==> config.mk <==
export PLATFORM = ihp-sg13g2
export DESIGN_NAME = ld_st_addr_unit
export DESIGN_NICKNAME = d
export VERILOG_FILES = /design/src/rtl/ld_st_addr_unit.sv
export SDC_FILE = /design/constraint.sdc
export NUM_CORES = 1
export LEC_CHECK = 0
export ABC_CLOCK_PERIOD_IN_PS = 4500
export BUFFER_PORTS_ARGS = -buffer_cell sg13g2_buf_2
export CELL_PAD_IN_SITES_DETAIL_PLACEMENT = 2
export CELL_PAD_IN_SITES_GLOBAL_PLACEMENT = 2
export CORE_MARGIN = 20
export CORE_UTILIZATION = 35
export DETAILED_ROUTE_END_ITERATION = 12
export GPL_TIMING_DRIVEN = 0
export PLACE_DENSITY = 0.85
export SLEW_MARGIN = 20
export SYNTH_ARGS = -nofsm -noshare
export SYNTH_HDL_FRONTEND = slang
export SYNTH_SLANG_ARGS = --single-unit
==> constraint.sdc <==
create_clock -name clk -period 4.5 [get_ports clk]
set_clock_uncertainty 0.05 [all_clocks]
set_input_delay 1.35 -clock clk [delete_from_list [all_inputs] [get_ports clk]]
set_output_delay 1.35 -clock clk [all_outputs]
set_load 0.05 [all_outputs]
==> src/rtl/ld_st_addr_unit.sv <==
`default_nettype none
// ============================================================================
//  Module   : ld_st_addr_unit
//  Purpose  : Consumer end of the load/store ordering queue. Pops a
//             reservation-station tag and waits for that station's operands.
//             It then computes base + sext(imm), performs the memory access
//             and, for loads, broadcasts the result on the CDB. One operation
//             is in flight at a time, and they complete in queue order.
//  Ports    : clk, rst                       clock, async active-high reset
//             q_empty, q_tag, q_rd_en        tag FIFO interface
//             rs_sel, rs_busy, rs_is_store,
//             rs_base*, rs_imm, rs_sdata*    station operand lookup
//             mem_req/we/addr/wdata/ack/rdata memory port
//             cdb_req/grant/tag/data         common data bus
//             rs_release, tag_drop           station free / bogus-tag pulses
//  Revision : 1.0  initial release
// ============================================================================
module ld_st_addr_unit #(
    parameter int TAG_W  = 4,
    parameter int DATA_W = 32,
    parameter int IMM_W  = 16
) (
    input  logic              clk,
    input  logic              rst,
    input  logic              q_empty,
    input  logic [TAG_W-1:0]  q_tag,
    output logic              q_rd_en,
    output logic [TAG_W-1:0]  rs_sel,
    input  logic              rs_busy,
    input  logic              rs_is_store,
    input  logic              rs_base_valid,
    input  logic [DATA_W-1:0] rs_base,
    input  logic [IMM_W-1:0]  rs_imm,
    input  logic              rs_sdata_valid,
    input  logic [DATA_W-1:0] rs_sdata,
    output logic              mem_req,
    output logic              mem_we,
    output logic [DATA_W-1:0] mem_addr,
    output logic [DATA_W-1:0] mem_wdata,
    input  logic              mem_ack,
    input  logic [DATA_W-1:0] mem_rdata,
    output logic              cdb_req,
    input  logic              cdb_grant,
    output logic [TAG_W-1:0]  cdb_tag,
    output logic [DATA_W-1:0] cdb_data,
    output logic              rs_release,
    output logic              tag_drop
);

    typedef enum logic [2:0] {
        S_IDLE = 3'd0,
        S_POP  = 3'd1,
        S_WAIT = 3'd2,
        S_MEM  = 3'd3,
        S_CDB  = 3'd4
    } state_t;

    state_t            r_state;
    state_t            w_state_nxt;
    logic [TAG_W-1:0]  r_cur_tag;
    logic [DATA_W-1:0] r_addr;
    logic [DATA_W-1:0] r_wdata;
    logic [DATA_W-1:0] r_cdb_data;
    logic              r_we;
    logic              r_is_st;
    logic              w_ready;
    logic [DATA_W-1:0] w_imm_sext;
    logic [DATA_W-1:0] w_eff_addr;

    // Stores additionally need their data operand before issuing.
    assign w_ready    = rs_base_valid && (!rs_is_store || rs_sdata_valid);
    assign w_imm_sext = {{(DATA_W-IMM_W){rs_imm[IMM_W-1]}}, rs_imm};
    // Wraps silently on overflow.
    assign w_eff_addr = rs_base + w_imm_sext;

    // ------------------------------------------------------------------
    // Next-state and handshake outputs. Requests decode from state alone,
    // so an asynchronous reset removes them without waiting for a clock.
    // ------------------------------------------------------------------
    always_comb begin
        w_state_nxt = r_state;
        q_rd_en     = 1'b0;
        mem_req     = 1'b0;
        cdb_req     = 1'b0;
        rs_release  = 1'b0;
        tag_drop    = 1'b0;
        case (r_state)
            S_IDLE: begin
                if (!q_empty) begin
                    q_rd_en     = 1'b1;
                    w_state_nxt = S_POP;
                end
            end
            S_POP: begin
                w_state_nxt = S_WAIT;
            end
            S_WAIT: begin
                if (!rs_busy) begin
                    tag_drop    = 1'b1;
                    w_state_nxt = S_IDLE;
                end else if (w_ready) begin
                    w_state_nxt = S_MEM;
                end
            end
            S_MEM: begin
                mem_req = 1'b1;
                if (mem_ack) begin
                    if (r_is_st) begin
                        rs_release  = 1'b1;
                        w_state_nxt = S_IDLE;
                    end else begin
                        w_state_nxt = S_CDB;
                    end
                end
            end
            S_CDB: begin
                cdb_req = 1'b1;
                if (cdb_grant) begin
                    rs_release  = 1'b1;
                    w_state_nxt = S_IDLE;
                end
            end
            default: begin
                w_state_nxt = S_IDLE;
            end
        endcase
    end

    always_ff @(posedge clk or posedge rst) begin
        if (rst) begin
            r_state <= S_IDLE;
        end else begin
            r_state <= w_state_nxt;
        end
    end

    // Tag captured in POP: the FIFO head becomes valid one cycle after the pop.
    always_ff @(posedge clk or posedge rst) begin
        if (rst) begin
            r_cur_tag <= '0;
        end else if (r_state == S_POP) begin
            r_cur_tag <= q_tag;
        end
    end

    // The request fields are frozen on WAIT->MEM and stay stable for the whole
    // MEM phase, whatever the station outputs do afterwards.
    always_ff @(posedge clk or posedge rst) begin
        if (rst) begin
            r_addr  <= '0;
            r_wdata <= '0;
            r_we    <= 1'b0;
            r_is_st <= 1'b0;
        end else if (r_state == S_WAIT && rs_busy && w_ready) begin
            r_addr  <= w_eff_addr;
            r_wdata <= rs_sdata;
            r_we    <= rs_is_store;
            r_is_st <= rs_is_store;
        end
    end

    always_ff @(posedge clk or posedge rst) begin
        if (rst) begin
            r_cdb_data <= '0;
        end else if (r_state == S_MEM && mem_ack && !r_is_st) begin
            r_cdb_data <= mem_rdata;
        end
    end

    assign rs_sel    = r_cur_tag;
    assign cdb_tag   = r_cur_tag;
    assign mem_addr  = r_addr;
    assign mem_wdata = r_wdata;
    assign mem_we    = r_we;
    assign cdb_data  = r_cdb_data;

endmodule
`default_nettype wire

After elaboration in Yosys (flattened, before gate mapping) --
Cells that the tools add are included.
Cells by class: $add $sub $neg 1, $mul 0, divide/modulo/power cells 0, magnitude comparators 0, eq/ne operators 8, shift-type cells 0, muxes and demuxes 17, bitwise logic cells 0, reductions and logical operators 10
Operators by type and width (count):
- $add 32x32->32 | 1
- $mux 3 | 6
- $pmux 3 s5 | 1
- $mux 1 | 9
- $eq 3x2->1 const B | 2
- $ne 2x2->1 const B | 3
- $logic_and 1x1->1 | 5
- $reduce_and 4->1 | 1
- $eq 3x1->1 const B | 1
- $eq 3x3->1 const B | 1
- $logic_not 3->1 | 1
- $ne 3x3->1 const B | 1
- $logic_not 1->1 | 2
- $pmux 1 s2 | 1
- $logic_or 1x1->1 | 1
Word-level totals: register bits 104, bits in latches 0, RAM bits 0, ROM bits 0, bits of input ports 125, output and inout bits 110, memories 0

Longest topological paths before layout --
Gate-level depths: netlist of run 1.
word-level depth 6, mapped depth 13, depth with buffers taken out 10

Worst setup path before layout of run 1 --
OpenSTA, ideal clock, no wires.
kind in2out, from input q_empty, to output q_rd_en, data arrival time 1.997 ns, required time 3.100 ns, slack 1.103 ns, stages 1, path buffers 0, cell sequence nor4_1
On the way: cells in the longest elaborated chain, start to end 2
RTL lines:
- start: declaration | line 25 | input logic q_empty,
- $mux 1 | line 89 | if (!q_empty) begin
- $mux 1 | line 87 | case (r_state)
- end: declaration | line 27 | output logic q_rd_en,
No other way between the ends.

Final worst setup path of run 1 --
from input mem_ack, to output rs_release
On the way: cells in the longest elaborated chain, start to end 2
RTL lines:
- start: declaration | line 40 | input logic mem_ack,
- $mux 1 | line 107 | if (mem_ack) begin
- $pmux 1 s2 | line 87
- end: declaration | line 46 | output logic rs_release,
No other way between the ends.

==> flow_summary.toml, run 1 <==
[finish]
layout_commonest_cell = "buf_2"
drive_gt1_share_pct = 28.5
seqCellArea_um2 = 5090
multiInputGateArea_um2 = 4480
n_fill_cell = 1803
utilization_pct = 46.4
final_net_count = 953
num_antenna_cells = 0
layout_common_cells = "buf_2, dfrbpq_1, buf_1"
area_growth_pct = 29.9

[timing]
post-route-min-period_ps = 3210
tns_ps = 0
setup_slack_ps = 1290
grt_setup_unrepaired = "false"
max_freq_mhz = 311
finalHoldViolCount = 0
fin_crit_sh_pct = 71.4
worst_slew_pin_slew_ps = 442
drv_fanout = 1
setup_viol = 0
slew_headroom_pct = 82.4
drv_slew = 0

[floorplanning]
core-area_um2 = 28100
io_pins = 235
initial_utilization_pct = 35.7
core.rowCount = 44
taps = 0
die_w_um = 209
die_area_um2 = 43800
dieHeight_um = 209

[yosys]
ys_ff_latch = 104
synthCells = 559
yosys_warnings = 1
synth.distinct_cells = 30
synth.net_count = 684
ys_seq_area_share_pct = 50.8
ys_dominant_reg_cell = "dfrbpq_1"
syn_area_per_cell_um2 = 18.0
syn-cell-area_um2 = 10000

[clocking]
cts_tree = "done"
cts_buffer_depth = 2
numCtsBuffers = 17
post_cts.repair.setup_buffers = 0
cts_resized = 0
cts.reportedPaths.clkPinSlew_ps = 30
cts_hold_buf = 0
cts-root-buf = "buf_8"
htree_levels = 4
cts_sinks = 104
clk_latency_ps = 290

[detailed_routing]
drtPass1Iterations = 4
drt_wl_total_um = 32100
num_vias = 5091
drt-initial-drc-count = 230
viasPerCell = 6.10
post-route-drc-count = 0
wl_per_cell_um = 38.5
ant_nets = 0

[placement]
pre_cts_ws_ps = 968
dp_hpwl_um = 26100
port_buffers = 216
gp_congestion = 0.632

[worst_hold_path]
holdPathStages = 2
min_from = "mem_addr[5]"
min_to = "mem_addr[5]"
hp-class = "reg2reg"

[global_routing]
grt.total_usage_pct = 9.78
antenna_found_initial = 0
grt_pass1_vias = 5674
grt_max_degree = 17
overflow = 0
grt_pass1_wl_um = 47800

[pwr]
power_uw = 4650
power_density_nw_per_um2 = 357
vdd_drop_max_mv = 5.74
leakage_uw = 1.01

[setup_path]
r2r_end = "mem_wdata[10]"
crit_path_start_kind = "input port"
r2r_cells = 8
worstSetupPathType = "in2out"
critical_path.max_fanout = 3
cp.arrival_ps = 1810
required_ps = 3100
r2r_slack_ps = 2490
regToRegStartpoint = "r_state[1]"
end_kind = "output port"

[job]
maxCapViolations = 0

[status]
violations = "fanout limit"
outcome = "finished, violations left"
power breakdown:
group	total, uW	switching [uW]	internal (uW)
sequential	2050	174	1870
clock	829	290	538
combinational	1780	1220	554
sequential cells by signal, summed over array words and instances, names as in the netlist:
signal     count
cdb_data      32
mem_addr      32
mem_wdata     32
cdb_tag        4
r_state        3
r_is_st        1
synth_stat cells (7+ instances only):
cell type	count	area (um2)
dfrbpq_1	104	5090
mux2_1	77	1400
o21ai_1	56	508
nand2_1	50	363
buf_1	45	327
nor2_1	34	247
xnor2_1	26	377
a21oi_1	20	181
inv_1	19	103
xor2_1	18	261
nor3_1	15	136
and2_1	13	118
a22oi_1	11	119
nand3_1	10	90.7
nor4_1	8	87.1
or2_1	8	72.6
nand2b_1	7	63.5
routing by layer:
layer	track usage (%)	routed length [um]	up-vias
Metal5	0	0	-
Metal3	14.9	14100	48
Metal1	-	-	2552
Metal2	25.4	17600	2491
Metal4	0.0806	350	0
area by class of cell:
| class | instances | area share (%) |
|---|---|---|
| inverter | 19 | 0.793 |
| clock buffer | 17 | 5.75 |
| sequential | 104 | 39.1 |
| multi-input combinational | 389 | 34.3 |
| buffer | 47 | 2.80 |
| timing repair buffer | 250 | 16.9 |
| clock inverter | 8 | 0.334 |
worst max-delay path by stage:
stage	from	endpoint	cells after the start
after floorplan	rst	cdb_data[0]	1
after global placement	rst	mem_addr[29]	2
after detailed placement	rs_base[1]	mem_addr[30]	13
after CTS	rs_base[1]	mem_addr[30]	13
after global routing	rs_base[1]	mem_addr[30]	13
final	mem_ack	rs_release	5
worst max-delay path: stages:
cell and delay (ps):
buf_2 70, and2_1 100, a22oi_1 80, inv_1 50
buf_2 150
kinds of logic after synthesis:
| kind of cell | after synthesis | share of synthesized area (%) |
|---|---|---|
| AO/OA/AOI/OAI | 99 | 9.68 |
| XOR/XNOR | 44 | 6.36 |
| buffers and inverters | 66 | 4.66 |
| flip-flops | 104 | 50.8 |
| multiplexers | 77 | 13.9 |
| AND/OR/NAND/NOR | 169 | 14.6 |
stage by stage:
step	hold WS [ps]	instances	area, um2
floorplan	309	559	10000
global placement	225	775	12000
detailed placement	226	809	12200
CTS	236	834	13000
global route	255	834	13000
finish	234	834	13000
Note: power is estimated with default switching activity, not from simulation.
==> inputs of run 2 (changes only) <==
--- a/config.mk
+++ b/config.mk
@@ -5,15 +5,15 @@
 export SDC_FILE = /design/constraint.sdc
 export NUM_CORES = 1
 export LEC_CHECK = 0
-export ABC_CLOCK_PERIOD_IN_PS = 4500
+export ABC_CLOCK_PERIOD_IN_PS = 3000
 export BUFFER_PORTS_ARGS = -buffer_cell sg13g2_buf_2
 export CELL_PAD_IN_SITES_DETAIL_PLACEMENT = 2
 export CELL_PAD_IN_SITES_GLOBAL_PLACEMENT = 2
 export CORE_MARGIN = 20
-export CORE_UTILIZATION = 35
+export CORE_UTILIZATION = 32
 export DETAILED_ROUTE_END_ITERATION = 12
 export GPL_TIMING_DRIVEN = 0
-export PLACE_DENSITY = 0.85
+export PLACE_DENSITY = 0.79
 export SLEW_MARGIN = 20
 export SYNTH_ARGS = -nofsm -noshare
 export SYNTH_HDL_FRONTEND = slang
==> constraint.sdc (replaced) <==
create_clock -name clk -period 3 [get_ports clk]
set_clock_uncertainty 0.05 [all_clocks]
set_input_delay 0.9 -clock clk [delete_from_list [all_inputs] [get_ports clk]]
set_output_delay 0.9 -clock clk [all_outputs]
set_load 0.05 [all_outputs]
==> flow_summary.toml, run 2 (synthesis results as in run 1) <==
[status]
outcome = "finished, violations left"
violations = "fanout limit"

[global_routing]
overflow = 0
antenna_found_initial = 0
grt_pass1_vias = 5650
grt_max_degree = 17
grt_pass1_wl_um = 47000
grt.total_usage_pct = 8.94

[finish]
area_growth_pct = 29.9
final_cell_area_um2 = 13000
num_antenna_cells = 0
drive_gt1_share_pct = 28.5
finalNonFillerCells = 834
final_net_count = 953
n_fill_cell = 2028
layout_common_cells = "buf_2, dfrbpq_1, buf_1"
layout_commonest_cell = "buf_2"

[floorplanning]
die_w_um = 217
dieHeight_um = 217
initial_utilization_pct = 32.7
taps = 0
die_area_um2 = 47100
io_pins = 235
core.rowCount = 46
core-area_um2 = 30700

[clocking]
cts_buffer_depth = 2
cts_hold_buf = 0
htree_levels = 4
cts_tree = "done"
cts_sinks = 104
cts-root-buf = "buf_8"
cts_resized = 0
cts.reportedPaths.clkPinSlew_ps = 30
numCtsBuffers = 17
post_cts.repair.setup_buffers = 0
clk_latency_ps = 290

[pwr]
vdd_drop_max_mv = 7.64
power_uw = 6970
leakage_uw = 1.17
power_density_nw_per_um2 = 535

[detailed_routing]
drt-initial-drc-count = 211
wl_per_cell_um = 38.3
viasPerCell = 6.19
drtPass1Iterations = 4
num_vias = 5165
post-route-drc-count = 0
drt_wl_total_um = 32000
ant_nets = 0

[setup_path]
slowest_stage = "a221oi_1"
r2r_slack_ps = 950
setup.worst_path.start = "rs_base[1]"
regToRegStartpoint = "r_state[1]"
worstSetupPathType = "in2reg"
crit_end = "mem_addr[30]"
critical_path.cell_chain = "buf_2 -> or2_1 -> a221oi_1 -> o21ai_1 -> a21o_1 -> a221oi_1 -> or2_1 -> buf_4 -> and4_1 -> buf_8 -> mux2_1 -> nor4_1 -> or2_1"
cp.arrival_ps = 2950
critical_path.max_fanout = 5
crit_path_frequent_cell = "or2_1"
crit_path_start_kind = "input port"
r2r_cells = 8
required_ps = 3130
end_kind = "register"
r2r_end = "mem_wdata[0]"
critical_path.max_stage_delay_ps = 280

[worst_hold_path]
holdPathStages = 2
hp-class = "reg2reg"

[placement]
gp_congestion = 0.646
port_buffers = 216
dp_hpwl_um = 25800
dp_cells = 809
placed_area_um2 = 12200

[timing]
drv_slew = 0
max_freq_mhz = 355
drv_fanout = 1
slew_headroom_pct = 84.2
finalHoldViolCount = 0
worst_slew_pin_slew_ps = 396
finalHoldWorstSlack_ps = 237
fin_crit_sh_pct = 93.8
grt_setup_unrepaired = "false"
post-route-min-period_ps = 2810
setup_viol = 0

[job]
maxCapViolations = 0
==> run 2: metrics by stage <==
| step | setup WS [ps] | utilization, % | TNS, ps |
|---|---|---|---|
| 6_report | 185 | 42.5 | 0 |
| 5_1_grt | 69.4 | 42.5 | 0 |
| 4_1_cts | 198 | 42.5 | 0 |
| 3_5_place_dp | -113 | 39.9 | -140 |
| 3_3_place_gp | -628 | 39.1 | -61690 |
| 2_1_floorplan | 53.7 | - | 0 |
==> run 2: worst max-delay path, delay by kind of cell <==
kind	cells	cell delay [ps]
AOI/OAI and AO/OA	4	930
and+or+nand+nor	5	700
buffers and inverters	3	270
muxes	1	150
==> run 2: how the worst min path moves through the flow <==
stage	from	to	slack, ps
finish	mem_addr[0]	mem_addr[0]	240
detailed placement	mem_addr[9]	mem_addr[9]	230
global route	mem_addr[8]	mem_addr[8]	250
floorplan	r_state[2]	r_state[0]	310
global placement	mem_addr[5]	mem_addr[5]	220
CTS	mem_addr[9]	mem_addr[9]	240
==> run 2: where the power goes <==
part	internal, uW	switching (uW)
Clock	806	428
Sequential	2810	262
Combinational	831	1830
==> run 2: layout make-up <==
type                    instances  area, um2  area share (%)
plain buffers                  47        365            2.80
clock buffers                  17        749            5.75
flip-flops and latches        104       5090            39.1
repair buffers                250       2210            16.9
inverters                      19        103           0.793
multi-input cells             389       4480            34.3
clock inverters                 8       43.5           0.334
==> run 2: layer usage <==
layer	part of all wire, %	wire length, um	vias up	GRT usage, %
Metal1	-	-	2549	-
Metal2	54	17200	2576	22.4
Metal3	45	14500	40	14.2
Metal4	0.75	240	0	0
Metal5	0	0	-	0
==> inputs of run 3 (changes only) <==
--- a/config.mk
+++ b/config.mk
@@ -7,7 +7,7 @@
 export LEC_CHECK = 0
 export ABC_CLOCK_PERIOD_IN_PS = 3000
 export BUFFER_PORTS_ARGS = -buffer_cell sg13g2_buf_2
-export CELL_PAD_IN_SITES_DETAIL_PLACEMENT = 2
+export CELL_PAD_IN_SITES_DETAIL_PLACEMENT = 0
 export CELL_PAD_IN_SITES_GLOBAL_PLACEMENT = 2
 export CORE_MARGIN = 20
 export CORE_UTILIZATION = 32
==> flow_summary.toml, run 3 (synthesis results as in run 1) <==
[placement]
dp_cells = 809
gp_congestion = 0.646
dp_hpwl_um = 23000
port_buffers = 216

[finish]
layout_common_cells = "buf_2, dfrbpq_1, buf_1"
finalNonFillerCells = 834
num_antenna_cells = 0
drive_gt1_share_pct = 28.5
utilization_pct = 42.5
layout_commonest_cell = "buf_2"
n_fill_cell = 1895
area_growth_pct = 29.9
seqCellArea_um2 = 5090
multiInputGateArea_um2 = 4480
final_net_count = 953

[detailed_routing]
drt_wl_total_um = 27200
drt-initial-drc-count = 189
drtPass1Iterations = 4
ant_nets = 0
viasPerCell = 5.92
num_vias = 4938
wl_per_cell_um = 32.6
post-route-drc-count = 0

[timing]
drv_slew = 0
fin_crit_sh_pct = 91.3
max_freq_mhz = 365
finalHoldWorstSlack_ps = 231
worst_slew_pin_slew_ps = 378
setup_viol = 0
drv_fanout = 1
slew_headroom_pct = 84.9
post-route-min-period_ps = 2740
grt_setup_unrepaired = "false"
finalHoldViolCount = 0

[floorplanning]
die_w_um = 217
io_pins = 235
initial_utilization_pct = 32.7
die_area_um2 = 47100
core.rowCount = 46
core-area_um2 = 30700
taps = 0
dieHeight_um = 217

[worst_hold_path]
hp-class = "reg2reg"

[global_routing]
grt_pass1_wl_um = 40100
grt_pass1_vias = 5252
grt_max_degree = 17
overflow = 0
antenna_found_initial = 0
grt.total_usage_pct = 7.59

[clocking]
cts_tree = "done"
clk_latency_ps = 290
post_cts.repair.setup_buffers = 0
cts_resized = 0
cts_hold_buf = 0
htree_levels = 4
cts_sinks = 104
cts-root-buf = "buf_8"
cts_buffer_depth = 2
cts.reportedPaths.clkPinSlew_ps = 30
numCtsBuffers = 17

[status]
violations = "fanout limit"
outcome = "finished, violations left"

[setup_path]
worstSetupPathType = "in2reg"
cp.arrival_ps = 2870
end_kind = "register"
crit_path_start_kind = "input port"
required_ps = 3130
critical_path.max_fanout = 5

[pwr]
vdd_drop_max_mv = 4.54
power_density_nw_per_um2 = 528
leakage_uw = 1.19

[job]
maxCapViolations = 0
[run 3: stage by stage]
step                      cell area, um2  setup slack, ps  power (uW)  setup TNS [ps]
after global placement             12000             -628        5650          -61690
after detailed placement           12200            -35.4        5690           -35.4
final                              13000              262        6880               0
after global routing               13000              166        7140               0
after floorplan                    10000             53.7        4780               0
after CTS                          13000              272        6930               0
[run 3: power breakdown]
group / internal [uW] / switching, uW
clock network: 806 / 411
registers: 2810 / 234
logic: 831 / 1790
total: 4450 / 2430
[run 3: final cells by class]
cell class                 count  share of cell area (%)
buffer                        47                    2.80
clock buffer                  17                    5.75
clock inverter                 8                   0.334
inverter                      19                   0.793
multi-input combinational    389                    34.3
sequential                   104                    39.1
timing repair buffer         250                    16.9
[run 3: final timing paths]
kind	startpoint	endpoint	slack, ps	cells after the start
min in group asynchronous	rst	mem_wdata[3]	1000	3
worst min register to register	mem_addr[9]	mem_addr[9]	230	2
worst max-delay path	rs_base[1]	mem_addr[30]	260	13
worst max register to register	r_state[1]	mem_wdata[10]	1060	8
worst min-delay path	mem_addr[9]	mem_addr[9]	230	2
max in group asynchronous	rst	cdb_data[4]	1320	5
[run 3: critical path: stages]
cell and delay (ps):
buf_2 70, or2_1 120, a221oi_1 240, o21ai_1 160
a21o_1 200, a221oi_1 250, or2_1 150, buf_4 100
and4_1 170, buf_8 90, mux2_1 160, nor4_1 140
or2_1 100
[run 3: layer usage]
metal	up-vias	wire length [um]	part of all wire (%)	GRT usage, %
Metal1	2550	-	-	-
Metal4	0	299	1.1	0
Metal5	-	0	0	0
Metal3	47	13300	49	13.1
Metal2	2341	13600	50	17.7
